`config.mk`:
```
export PLATFORM = ihp-sg13g2
export DESIGN_NAME = tdm_demux4
export DESIGN_NICKNAME = d
export VERILOG_FILES = /design/src/rtl/tdm_demux4.sv
export SDC_FILE = /design/constraint.sdc
export NUM_CORES = 1
export LEC_CHECK = 0
export ABC_AREA = 1
export ABC_CLOCK_PERIOD_IN_PS = 1100
export BUFFER_PORTS_ARGS = -buffer_cell sg13g2_buf_4
export CORE_AREA = 24 24 87 90
export CTS_BUF_LIST = sg13g2_buf_16
export CTS_CLUSTER_DIAMETER = 150
export CTS_CLUSTER_SIZE = 8
export DETAILED_ROUTE_END_ITERATION = 10
export DIE_AREA = 0 0 111 114
export GPL_ROUTABILITY_DRIVEN = 0
export SETUP_SLACK_MARGIN = 0.1
export SLEW_MARGIN = 0
export SYNTH_ARGS = -nofsm -noshare
export SYNTH_HDL_FRONTEND = slang
export SYNTH_SLANG_ARGS = --single-unit
```
`constraint.sdc`:
```
create_clock -name clk -period 1.1 [get_ports clk]
set_input_delay 0.055 -clock clk [delete_from_list [all_inputs] [get_ports clk]]
set_output_delay 0.055 -clock clk [all_outputs]
set_load 0.02 [all_outputs]
```
`src/rtl/tdm_demux4.sv`:
```
// Four-slot TDM receiver: aligns on sof, routes slot k to y[k], presents a whole frame at once.
// Optional TDM_DEMUX4_STRICT_SOF_EN: when defined, a slot-0 beat without sof drops lock.
module tdm_demux4 #(
  parameter int DATA_W = 1
) (
  input  logic                  clk,
  input  logic                  rst,
  input  logic [DATA_W-1:0]     din,
  input  logic                  din_valid,
  input  logic                  sof,
  output logic [4*DATA_W-1:0]   y,
  output logic                  frame_valid,
  output logic [1:0]            slot,
  output logic                  locked,
  output logic                  sync_err
);

  typedef enum logic {HUNT = 1'b0, LOCK = 1'b1} state_t;

  state_t              r_state;
  logic [1:0]          r_slot;
  logic [DATA_W-1:0]   r_stg [0:3];
  logic [4*DATA_W-1:0] r_y;
  logic                r_frame_valid;
  logic                r_sync_err;

  state_t              w_state_nxt;
  logic [1:0]          w_slot_nxt;
  logic                w_stg_we;
  logic [1:0]          w_stg_idx;
  logic                w_load_y;
  logic                w_err;

  always_comb begin
    w_state_nxt = r_state;
    w_slot_nxt  = r_slot;
    w_stg_we    = 1'b0;
    w_stg_idx   = 2'd0;
    w_load_y    = 1'b0;
    w_err       = 1'b0;
    if (din_valid) begin
      case (r_state)
        HUNT: begin
          if (sof) begin
            w_stg_we    = 1'b1;
            w_stg_idx   = 2'd0;
            w_slot_nxt  = 2'd1;
            w_state_nxt = LOCK;
          end
        end
        LOCK: begin
          if (sof && (r_slot != 2'd0)) begin
            // Early sof: drop the partial frame and realign on this beat.
            w_err      = 1'b1;
            w_stg_we   = 1'b1;
            w_stg_idx  = 2'd0;
            w_slot_nxt = 2'd1;
          end
`ifdef TDM_DEMUX4_STRICT_SOF_EN
          else if (!sof && (r_slot == 2'd0)) begin
            w_err       = 1'b1;
            w_slot_nxt  = 2'd0;
            w_state_nxt = HUNT;
          end
`endif
          else begin
            w_stg_we   = 1'b1;
            w_stg_idx  = r_slot;
            w_slot_nxt = r_slot + 2'd1;
            w_load_y   = (r_slot == 2'd3);
          end
        end
        default: w_state_nxt = HUNT;
      endcase
    end
  end

  always_ff @(posedge clk) begin
    if (rst) begin
      r_state       <= HUNT;
      r_slot        <= 2'd0;
      r_y           <= '0;
      r_frame_valid <= 1'b0;
      r_sync_err    <= 1'b0;
      for (int i = 0; i < 4; i++) r_stg[i] <= '0;
    end else begin
      r_state       <= w_state_nxt;
      r_slot        <= w_slot_nxt;
      r_frame_valid <= w_load_y;
      r_sync_err    <= w_err;
      if (w_stg_we) r_stg[w_stg_idx] <= din;
      // Slot 3 goes straight from din so the frame appears one cycle after its last beat.
      if (w_load_y) r_y <= {din, r_stg[2], r_stg[1], r_stg[0]};
    end
  end

  assign y           = r_y;
  assign frame_valid = r_frame_valid;
  assign slot        = r_slot;
  assign locked      = (r_state == LOCK);
  assign sync_err    = r_sync_err;

endmodule
```
==> impl_metrics.csv, run 1 <==
group,metric,value,unit
timing,finalSetupViolations,0,
clock_tree,htreeDepth,1,
drt,drc,0,
drt,wl_per_cell,18.5,µm
timing,max_slew_margin,92.9,%
drt,vias,497,
layout,final_cells,100,
place,dpl_worst_slack,0.364,ns
clock_tree,clock_path_buffers,2,
drt,antenna_left,0,
layout,fin_util,39.6,%
timing,finalCritPeriodShare,67.8,%
grt,antenna_found_initial,0,
timing,rsz0062_at_grt,"false",
timing,slew_violations,0,
pwr,power.density,797,nW/µm²
grt,grt_pass1_vias,534,
drt,firstDrtPassIters,3,
clock_tree,clkTransAtPathRegs,0.02,ns
synthesis,ys_seq_elements,12,
pwr,power,1.20,mW
synthesis,synth_top_cell_by_area,"dfrbpq_1",
die,fp.dieW,111,µm
synthesis,yosys.cell_count.top_type,"nand2_1",
clock_tree,cts_tree,"done",
critical_path,required,1.10,ns
clock_tree,cts_resized,0,
die,dieArea,12700,µm²
timing,drv_fanout,0,
synthesis,synth_top_area_share,53.4,%
flow_run,drv_cap,0,
drt,routed_wl,1850,µm
pwr,peakVddDrop,0.00288,V
timing,setup_tns,0,ns
critical_path,critPathCaptureType,"flip-flop",
die,fp.dieH,114,µm
pwr,power.internal,1.03,mW
clock_tree,hold_buffers,0,
drt,viasPerCell,4.97,
grt,grt_max_degree,8,
synthesis,seq_area_frac_synth,53.4,%
synthesis,synth_warnings,1,
layout,diodes,0,
grt,grt_pass1_wl,3170,µm
place,hpwl,1560,µm
critical_path,cp-start-kind,"flip-flop",
clock_tree,cts_setup_buffers,0,
die,start_util,29.0,%
layout,syn_to_final_growth,36.6,%
pwr,leakage,151,nW
synthesis,synth_flop_cell,"dfrbpq_1",
grt,grt-ovfl-total,0,
pwr,power_frac_seq,51.1,%
layout,multi_input_area,445,µm²
synthesis,netlist_area,1100,µm²
layout,fillers,251,
clock_tree,clkLatencyLatePin,0.12,ns
critical_path,worst-setup-path-type,"flip-flop to flip-flop",
synthesis,ys_top_cells_by_area,"dfrbpq_1, nand2_1, a21oi_1",
place,portBuffers,13,
critical_path,cp.arrival,0.74,ns
pwr,p_sw,0.173,mW
layout,finish.net_count,107,
pwr,p_comb_share,5.3,%
drt,drtIter0Drc,24,
critical_path,critPathMaxFanout,5,
synthesis,syn_area_per_cell,15.1,µm²
pwr,power.share.clock,43.6,%
hold_path,hp-class,"primary input to flip-flop",
grt,grt_usage,2.38,%
synthesis,ys_top_cells_by_count,"nand2_1, dfrbpq_1, a21oi_1, nand3_1, nor2_1",
timing,fin_ws,0.354,ns
place,place_inst,97,
run_status,status,"completed",
layout,regArea,588,µm²
pwr,p_sw_share,14.4,%
synthesis,synth_cells,73,
clock_tree,numCtsBuffers,3,
synthesis,synth.distinct_cells,17,
clock_tree,cts-root-buf,"buf_16",
timing,timing.fmax,1.34,GHz
timing,period_minus_slack,0.746,ns
layout,drive_gt1_share,27.0,%
die,num_rows,16,
timing,finalHoldViolations,0,
clock_tree,cts_sinks,12,
die,boundaryPins,14,
die,coreArea,3800,µm²
die,tap_cells,0,
timing,clock-skew-final,0.00102,ns
timing,tightest_slew,0.178,ns
==> worst max-delay path, stage by stage (launching register included) <==
cell,delay [ns]
dfrbpq_1,0.22
nand2_2,0.08
nor2_2,0.11
nand2_2,0.10
nand2_1,0.05
a21oi_1,0.06
==> final timing paths <==
path | startpoint | end | slack, ns | depth (start not counted)
max | slot[1] | y[2] | 0.35 | 5
min reg2reg | y[1] | y[1] | 0.30 | 2
min | rst | locked | 0.09 | 2
max reg2reg | slot[1] | y[2] | 0.35 | 5
==> stage by stage <==
step           hold slack (ns)  area [µm²]
2_1_floorplan            0.144        1180
6_report                0.0924        1500
4_1_cts                 0.0922        1500
3_3_place_gp             0.213        1370
3_5_place_dp             0.222        1370
5_1_grt                  0.103        1500
==> placed cells by master, fill, tap and decap left out, types with 2 or more instances in the layout <==
| cell | count |
|---|---|
| a21oi_1 | 7 |
| buf_16 | 3 |
| buf_4 | 13 |
| dfrbpq_1 | 12 |
| inv_1 | 5 |
| inv_2 | 2 |
| nand2_1 | 16 |
| nand2_2 | 4 |
| nand3_1 | 7 |
| nor2_1 | 6 |
| nor2_2 | 3 |
| nor2b_1 | 3 |
| o21ai_1 | 2 |
| tiehi | 12 |
==> sequential cells by signal, summed over array words and instances (netlist names) <==
name,flops
y,4
r_stg,3
slot,2
frame_valid,1
locked,1
sync_err,1
==> cell families after synthesis <==
logic type	synth area share, %
simple gates	32.9
flops	53.4
buf+inv	5.60
other cells	0.659
compound gates	7.41
==> layer usage <==
layer | wire [µm] | vias to the layer above | track usage (%)
Metal1 | - | 283 | -
Metal2 | 960 | 214 | 5.82
Metal3 | 884 | 0 | 3.95
Metal4 | 0 | 0 | 0
Metal5 | 0 | - | 0
==> power by group through the flow <==
stage          Clock (mW)  Sequential [mW]  Combinational (mW)
2_1_floorplan           0            0.619              0.0322
3_3_place_gp            0            0.616              0.0631
3_5_place_dp            0            0.616              0.0641
4_1_cts             0.537            0.612              0.0642
5_1_grt             0.556            0.613              0.0727
6_report            0.523            0.612              0.0636
==> final cells by class <==
class	count	share of cell area [%]
clock buffer	3	9.05
timing repair buffer	14	13.0
multi-input combinational	51	29.6
inverter	8	3.50
sequential	12	39.1
tie	12	5.79
Note: power is estimated with default switching activity, not from simulation.
==> run 2: changes to the inputs <==
- ABC_AREA: 1 -> 0
- ABC_CLOCK_PERIOD_IN_PS: 1100 -> 800
- clock period: 1.1 -> 0.8 ns (I/O delays scaled with it)
==> run 2 against run 1 <==
Area after synthesis shrank 6.1%. Via count increased by 3.2%. The run now ends with setup timing unresolved. Clock power grew 40%. Sequential share of layout area shrank 1.5 points. Die area unchanged. Sequential power grew 37%. Power grew 38%. Final area increased by 4.8%. Clock-buffer cell count stayed put. Sequential cell count is the same. Hold slack got worse by 0.026 ns.
==> impl_metrics.csv, run 2 <==
group,metric,value,unit
hold_path,min_path_cells,2,
critical_path,cp.arrival,0.84,ns
layout,drive_gt1_share,35.1,%
critical_path,r2r_end,"r_stg[2]",
critical_path,cp-start-kind,"flip-flop",
timing,period_minus_slack,0.844,ns
synthesis,netlist_area,1030,µm²
pwr,power,1.65,mW
layout,final_cell_mix,"buf_4, tiehi, buf_1",
grt,grt_pass1_vias,485,
drt,wl_per_cell,20.7,µm
timing,rsz0062_at_grt,"true",
pwr,leakage,150,nW
clock_tree,hold_buffers,0,
timing,slew_violations,0,
die,boundaryPins,14,
critical_path,reg2regPathDepth,5,
die,num_rows,16,
critical_path,critPathCaptureType,"flip-flop",
die,dieArea,12700,µm²
timing,max_slew_margin,93.5,%
place,dpl_worst_slack,-0.0435,ns
clock_tree,cts_sinks,12,
pwr,power.density,1050,nW/µm²
timing,timing.fmax,1.18,GHz
die,coreArea,3800,µm²
clock_tree,htreeDepth,1,
hold_path,hp-class,"primary input to flip-flop",
timing,fin_ws,-0.0441,ns
critical_path,r2r_start,"slot[1]",
drt,antenna_left,0,
drt,vias,513,
place,portBuffers,13,
drt,drtIter0Drc,30,
timing,drv_fanout,0,
synthesis,synth_top_cell_by_area,"dfrbpq_1",
pwr,peakVddDrop,0.00260,V
clock_tree,cts_tree,"done",
drt,firstDrtPassIters,4,
grt,grt-ovfl-total,0,
synthesis,syn_area_per_cell,18.1,µm²
layout,final_cells,97,
clock_tree,numCtsBuffers,3,
synthesis,synth_warnings,1,
drt,viasPerCell,5.29,
flow_run,drv_cap,0,
timing,finalHoldViolations,0,
synthesis,synth_top_area_share,56.8,%
die,tap_cells,0,
grt,antenna_found_initial,0,
timing,tightest_slew,0.164,ns
timing,whs,0.0663,ns
synthesis,ys_top_cells_by_area,"dfrbpq_1, a21oi_1, nand2b_1",
timing,finalCritPeriodShare,106,%
critical_path,worst-setup-path-type,"flip-flop to flip-flop",
layout,fillers,242,
layout,syn_to_final_growth,52.5,%
critical_path,crit_path_top_delay_cell,"dfrbpq_2",
clock_tree,clock_path_buffers,2,
layout,largest_reg_flops,4,
synthesis,synth.distinct_cells,19,
grt,grt_usage,2.38,%
critical_path,slowest_delay,0.18,ns
synthesis,synth_cells,57,
synthesis,synth_flop_cell,"dfrbpq_1",
timing,clock-skew-final,0.000451,ns
layout,layout_commonest_cell,"buf_4",
timing,setup_tns,-0.170,ns
timing,finalSetupViolations,6,
synthesis,ys_top_cells_by_count,"dfrbpq_1, a21oi_1, nand2_1, nor2_1, nand2b_1",
drt,routed_wl,2000,µm
run_status,status,"finished, violations left",
critical_path,required,0.80,ns
run_status,failed_checks,"setup timing",
clock_tree,clkLatencyLatePin,0.12,ns
hold_path,hold_path_end,"r_stg[0]",
die,fp.dieH,114,µm
critical_path,crit_path_cell_trace,"nor2b_2 -> buf_1 -> nand4_1 -> mux2_1 -> nor2b_1",
layout,finish.net_count,103,
grt,grt_pass1_wl,3110,µm
layout,diodes,0,
hold_path,holdCritStartpoint,"rst",
clock_tree,cts-root-buf,"buf_16",
die,fp.dieW,111,µm
critical_path,critPathMaxFanout,3,
place,hpwl,1530,µm
synthesis,seq_area_frac_synth,56.8,%
grt,grt_max_degree,8,
synthesis,yosys.cell_count.top_type,"dfrbpq_1",
drt,drc,0,
synthesis,ys_seq_elements,12,
die,start_util,27.2,%
critical_path,reg2reg_slack,-0.04,ns
place,place_inst,89,
clock_tree,clkTransAtPathRegs,0.02,ns
run 2: changes by cell type in the layout (fill, tap and decap cells not counted), sizes merged, moves of 3 or more:
| cell | previous run | this run |
|---|---|---|
| inv | 8 | 4 |
| nand3 | 7 | 0 |
| nor2 | 9 | 6 |
| nand2 | 20 | 6 |
| buf | 17 | 30 |
| nand2b | 1 | 5 |
run 2: timing repair:
action | 4_1_cts | 5_1_grt
setup endpoints to repair | 10 | 10
gates resized for setup | 5 | 8
pin swaps | 3 | 3
setup buffers | 0 | 4
run 2: per-layer routing:
layer	vias to the layer above	routed length (µm)	track usage [%]
Metal1	277	-	-
Metal2	228	1010	5.82
Metal3	8	949	3.95
Metal4	0	48	0
Metal5	-	0	0
run 2: power by group:
group          total (mW)  switching, mW  internal [mW]
Combinational      0.0808         0.0466         0.0342
Sequential          0.839        0.00825          0.831
Clock               0.732          0.183          0.549
Total                1.65          0.238           1.41
run 2: worst max-delay path: cells and delay by family (launching register included):
family	cells	cell delay (ns)
simple gates	3	0.30
buf+inv	1	0.08
mux	1	0.16
flops	1	0.18
run 2: per-stage QoR:
step / area, µm² / util, %
after floorplan: 1120 / -
after global placement: 1350 / 35.5
after detailed placement: 1350 / 35.5
after CTS: 1510 / 39.7
after global routing: 1580 / 41.5
final: 1580 / 41.5
run 2: logic make-up after synthesis:
group / count (synthesis) / synth area share (%)
and+or+nand+nor: 26 / 23.3
DFF: 12 / 56.8
AOI/OAI and AO/OA: 11 / 11.1
buffers and inverters: 5 / 4.56
muxes: 2 / 3.51
other: 1 / 0.702
run 2: layout make-up:
| type | instances | area, µm² | area share, % |
|---|---|---|---|
| sequential | 12 | 593 | 37.6 |
| multi-input combinational | 39 | 425 | 26.9 |
| timing repair buffer | 27 | 312 | 19.8 |
| clock buffer | 3 | 136 | 8.63 |
| tie | 12 | 87.1 | 5.52 |
| inverter | 3 | 18.1 | 1.15 |
| clock inverter | 1 | 5.44 | 0.345 |
run 2: worst max-delay path by stage:
| stage | end | slack [ns] | cells past startpoint | startpoint |
|---|---|---|---|---|
| after floorplan | y[0] | -0.04 | 5 | slot[1] |
| after global placement | r_stg[1] | -0.02 | 4 | slot[1] |
| after detailed placement | y[3] | -0.04 | 5 | slot[1] |
| after CTS | y[3] | -0.03 | 5 | slot[1] |
| after global routing | y[0] | -0.07 | 5 | slot[1] |
| final | r_stg[2] | -0.04 | 5 | slot[1] |
==> run 3: changes to the inputs <==
- SETUP_SLACK_MARGIN: 0.1 -> 0.5
==> run 3 against run 2 <==
The flow still finishes with violations (setup timing). Combinational power grew 65%. Power grew 2.8%. Maximum frequency grew 1.6%. Clock-buffer cell count did not move. Hold slack worse by 0.0057 ns. First-iteration DRC count is 43% higher. Register-to-register slack barely moved. Final area up 12%. Utilization is 5.0 points higher. Wire length increased by 3.9%. Sequential share of layout area down 3.6 points. Cell count is 5.2% higher. Critical path type unchanged. Critical endpoint unchanged.
==> impl_metrics.csv, run 3 (same netlist as run 2, synthesis figures left out) <==
group,metric,value,unit
run_status,status,"finished, violations left",
run_status,failed_checks,"setup timing",
timing,max_slew_margin,92.7,%
place,dpl_worst_slack,-0.0354,ns
drt,wl_per_cell,20.4,µm
layout,syn_to_final_growth,70.9,%
clock_tree,hold_buffers,0,
die,num_rows,16,
drt,wl_metal3,925,µm
clock_tree,clock_path_buffers,2,
layout,diodes,0,
clock_tree,htreeDepth,1,
layout,layout_commonest_cell,"buf_1",
drt,routed_wl,2080,µm
critical_path,worst-setup-path-type,"flip-flop to flip-flop",
timing,finalCritPeriodShare,104,%
die,start_util,27.2,%
drt,vias,520,
timing,slew_violations,0,
grt,grt_pass1_wl,3150,µm
pwr,p_comb_share,7.8,%
critical_path,r2r_start,"slot[1]",
timing,period_minus_slack,0.831,ns
pwr,power_frac_seq,49.5,%
timing,fin_ws,-0.0306,ns
timing,finalSetupViolations,6,
timing,clock-skew-final,0.000254,ns
pwr,leakage,143,nW
pwr,power.share.clock,42.7,%
layout,largest_reg_flops,4,
drt,drc,0,
timing,whs,0.0605,ns
layout,drive_gt1_share,37.3,%
die,boundaryPins,14,
grt,antenna_found_initial,0,
place,portBuffers,13,
critical_path,crit_start,"slot[1]",
grt,grt-ovfl-total,0,
layout,fin_util,46.5,%
critical_path,cp.arrival,0.82,ns
drt,viasPerCell,5.10,
hold_path,holdCritStartpoint,"rst",
clock_tree,clkLatencyLatePin,0.12,ns
hold_path,hp-class,"primary input to flip-flop",
timing,drv_fanout,0,
pwr,power.density,961,nW/µm²
critical_path,critPathCaptureType,"flip-flop",
place,hpwl,1480,µm
timing,tightest_slew,0.184,ns
clock_tree,clkTransAtPathRegs,0.02,ns
clock_tree,cts-root-buf,"buf_16",
grt,grt_pass1_vias,525,
layout,finish.net_count,108,
critical_path,critPathMaxFanout,3,
timing,timing.fmax,1.20,GHz
clock_tree,cts_tree,"done",
clock_tree,cts_sinks,12,
critical_path,required,0.79,ns
grt,grt_usage,2.34,%
die,dieArea,12700,µm²
pwr,power,1.70,mW
critical_path,cp-start-kind,"flip-flop",
drt,wl_metal2,1120,µm
layout,final_cell_mix,"buf_1, tiehi, buf_8",
timing,finalHoldViolations,0,
drt,firstDrtPassIters,4,
die,fp.dieH,114,µm
drt,wl_metal4,32,µm
die,fp.dieW,111,µm
pwr,p_sw,0.243,mW
drt,antenna_left,0,
grt,grt_max_degree,9,
drt,drtIter0Drc,43,
pwr,power.internal,1.46,mW
pwr,peakVddDrop,0.00290,V
timing,rsz0062_at_grt,"true",
pwr,p_sw_share,14.3,%
die,coreArea,3800,µm²
clock_tree,numCtsBuffers,3,
flow_run,drv_cap,0,
die,tap_cells,0,
==> run 3: cell types whose count changed in the layout (fill, tap and decap cells not counted), sizes merged <==
cell,delta
buf,+5
==> run 3: power by group through the flow <==
stage | registers, mW | logic, mW | clock network (mW)
6_report | 0.841 | 0.133 | 0.726
5_1_grt | 0.842 | 0.143 | 0.771
4_1_cts | 0.839 | 0.108 | 0.740
3_5_place_dp | 0.843 | 0.0739 | 0
3_3_place_gp | 0.843 | 0.0730 | 0
2_1_floorplan | 0.848 | 0.0288 | 0
==> run 3: metrics by stage <==
stage,cell area (µm²),TNS (ns),std cells
2_1_floorplan,1120,-0.189,68
3_3_place_gp,1350,-0.0247,89
3_5_place_dp,1350,-0.107,89
4_1_cts,1680,-0.0318,98
5_1_grt,1770,-0.480,102
6_report,1770,-0.0961,102
==> run 3: per-layer routing <==
| metal | global-route usage [%] | vias up | share of wire (%) |
|---|---|---|---|
| Metal1 | - | 285 | - |
| Metal2 | 5.75 | 227 | 54 |
| Metal3 | 3.86 | 8 | 44 |
| Metal4 | 0 | 0 | 1.5 |
| Metal5 | 0 | - | 0 |
==> run 3: timing repair <==
| action | 4_1_cts | 5_1_grt |
|---|---|---|
| setup buffers | 5 | 4 |
| endpoints found under the setup margin | 21 | 21 |
| resized for setup | 23 | 7 |
| pin swaps | 6 | 2 |
==> run 3: worst paths after layout <==
check                           cells after the start  slack (ns)        to
worst max register to register                      5       -0.03  r_stg[2]
worst max-delay path                                5       -0.03  r_stg[2]
worst min register to register                      2        0.30      y[1]
worst min-delay path                                2        0.06  r_stg[0]
==> run 3: final cells by class <==
class,instances,area (µm²)
clock inverters,1,5.44
repair buffers,32,497
clock buffers,3,136
multi-input cells,39,419
flip-flops and latches,12,601
tie cells,12,87.1
fillers,224,2040
inverters,3,21.8
==> run 3: critical path, stage by stage (launching register included) <==
cell	delay (ns)
dfrbpq_2	0.18
nor2b_2	0.11
buf_1	0.08
nand4_1	0.10
mux2_1	0.15
nor2b_1	0.09
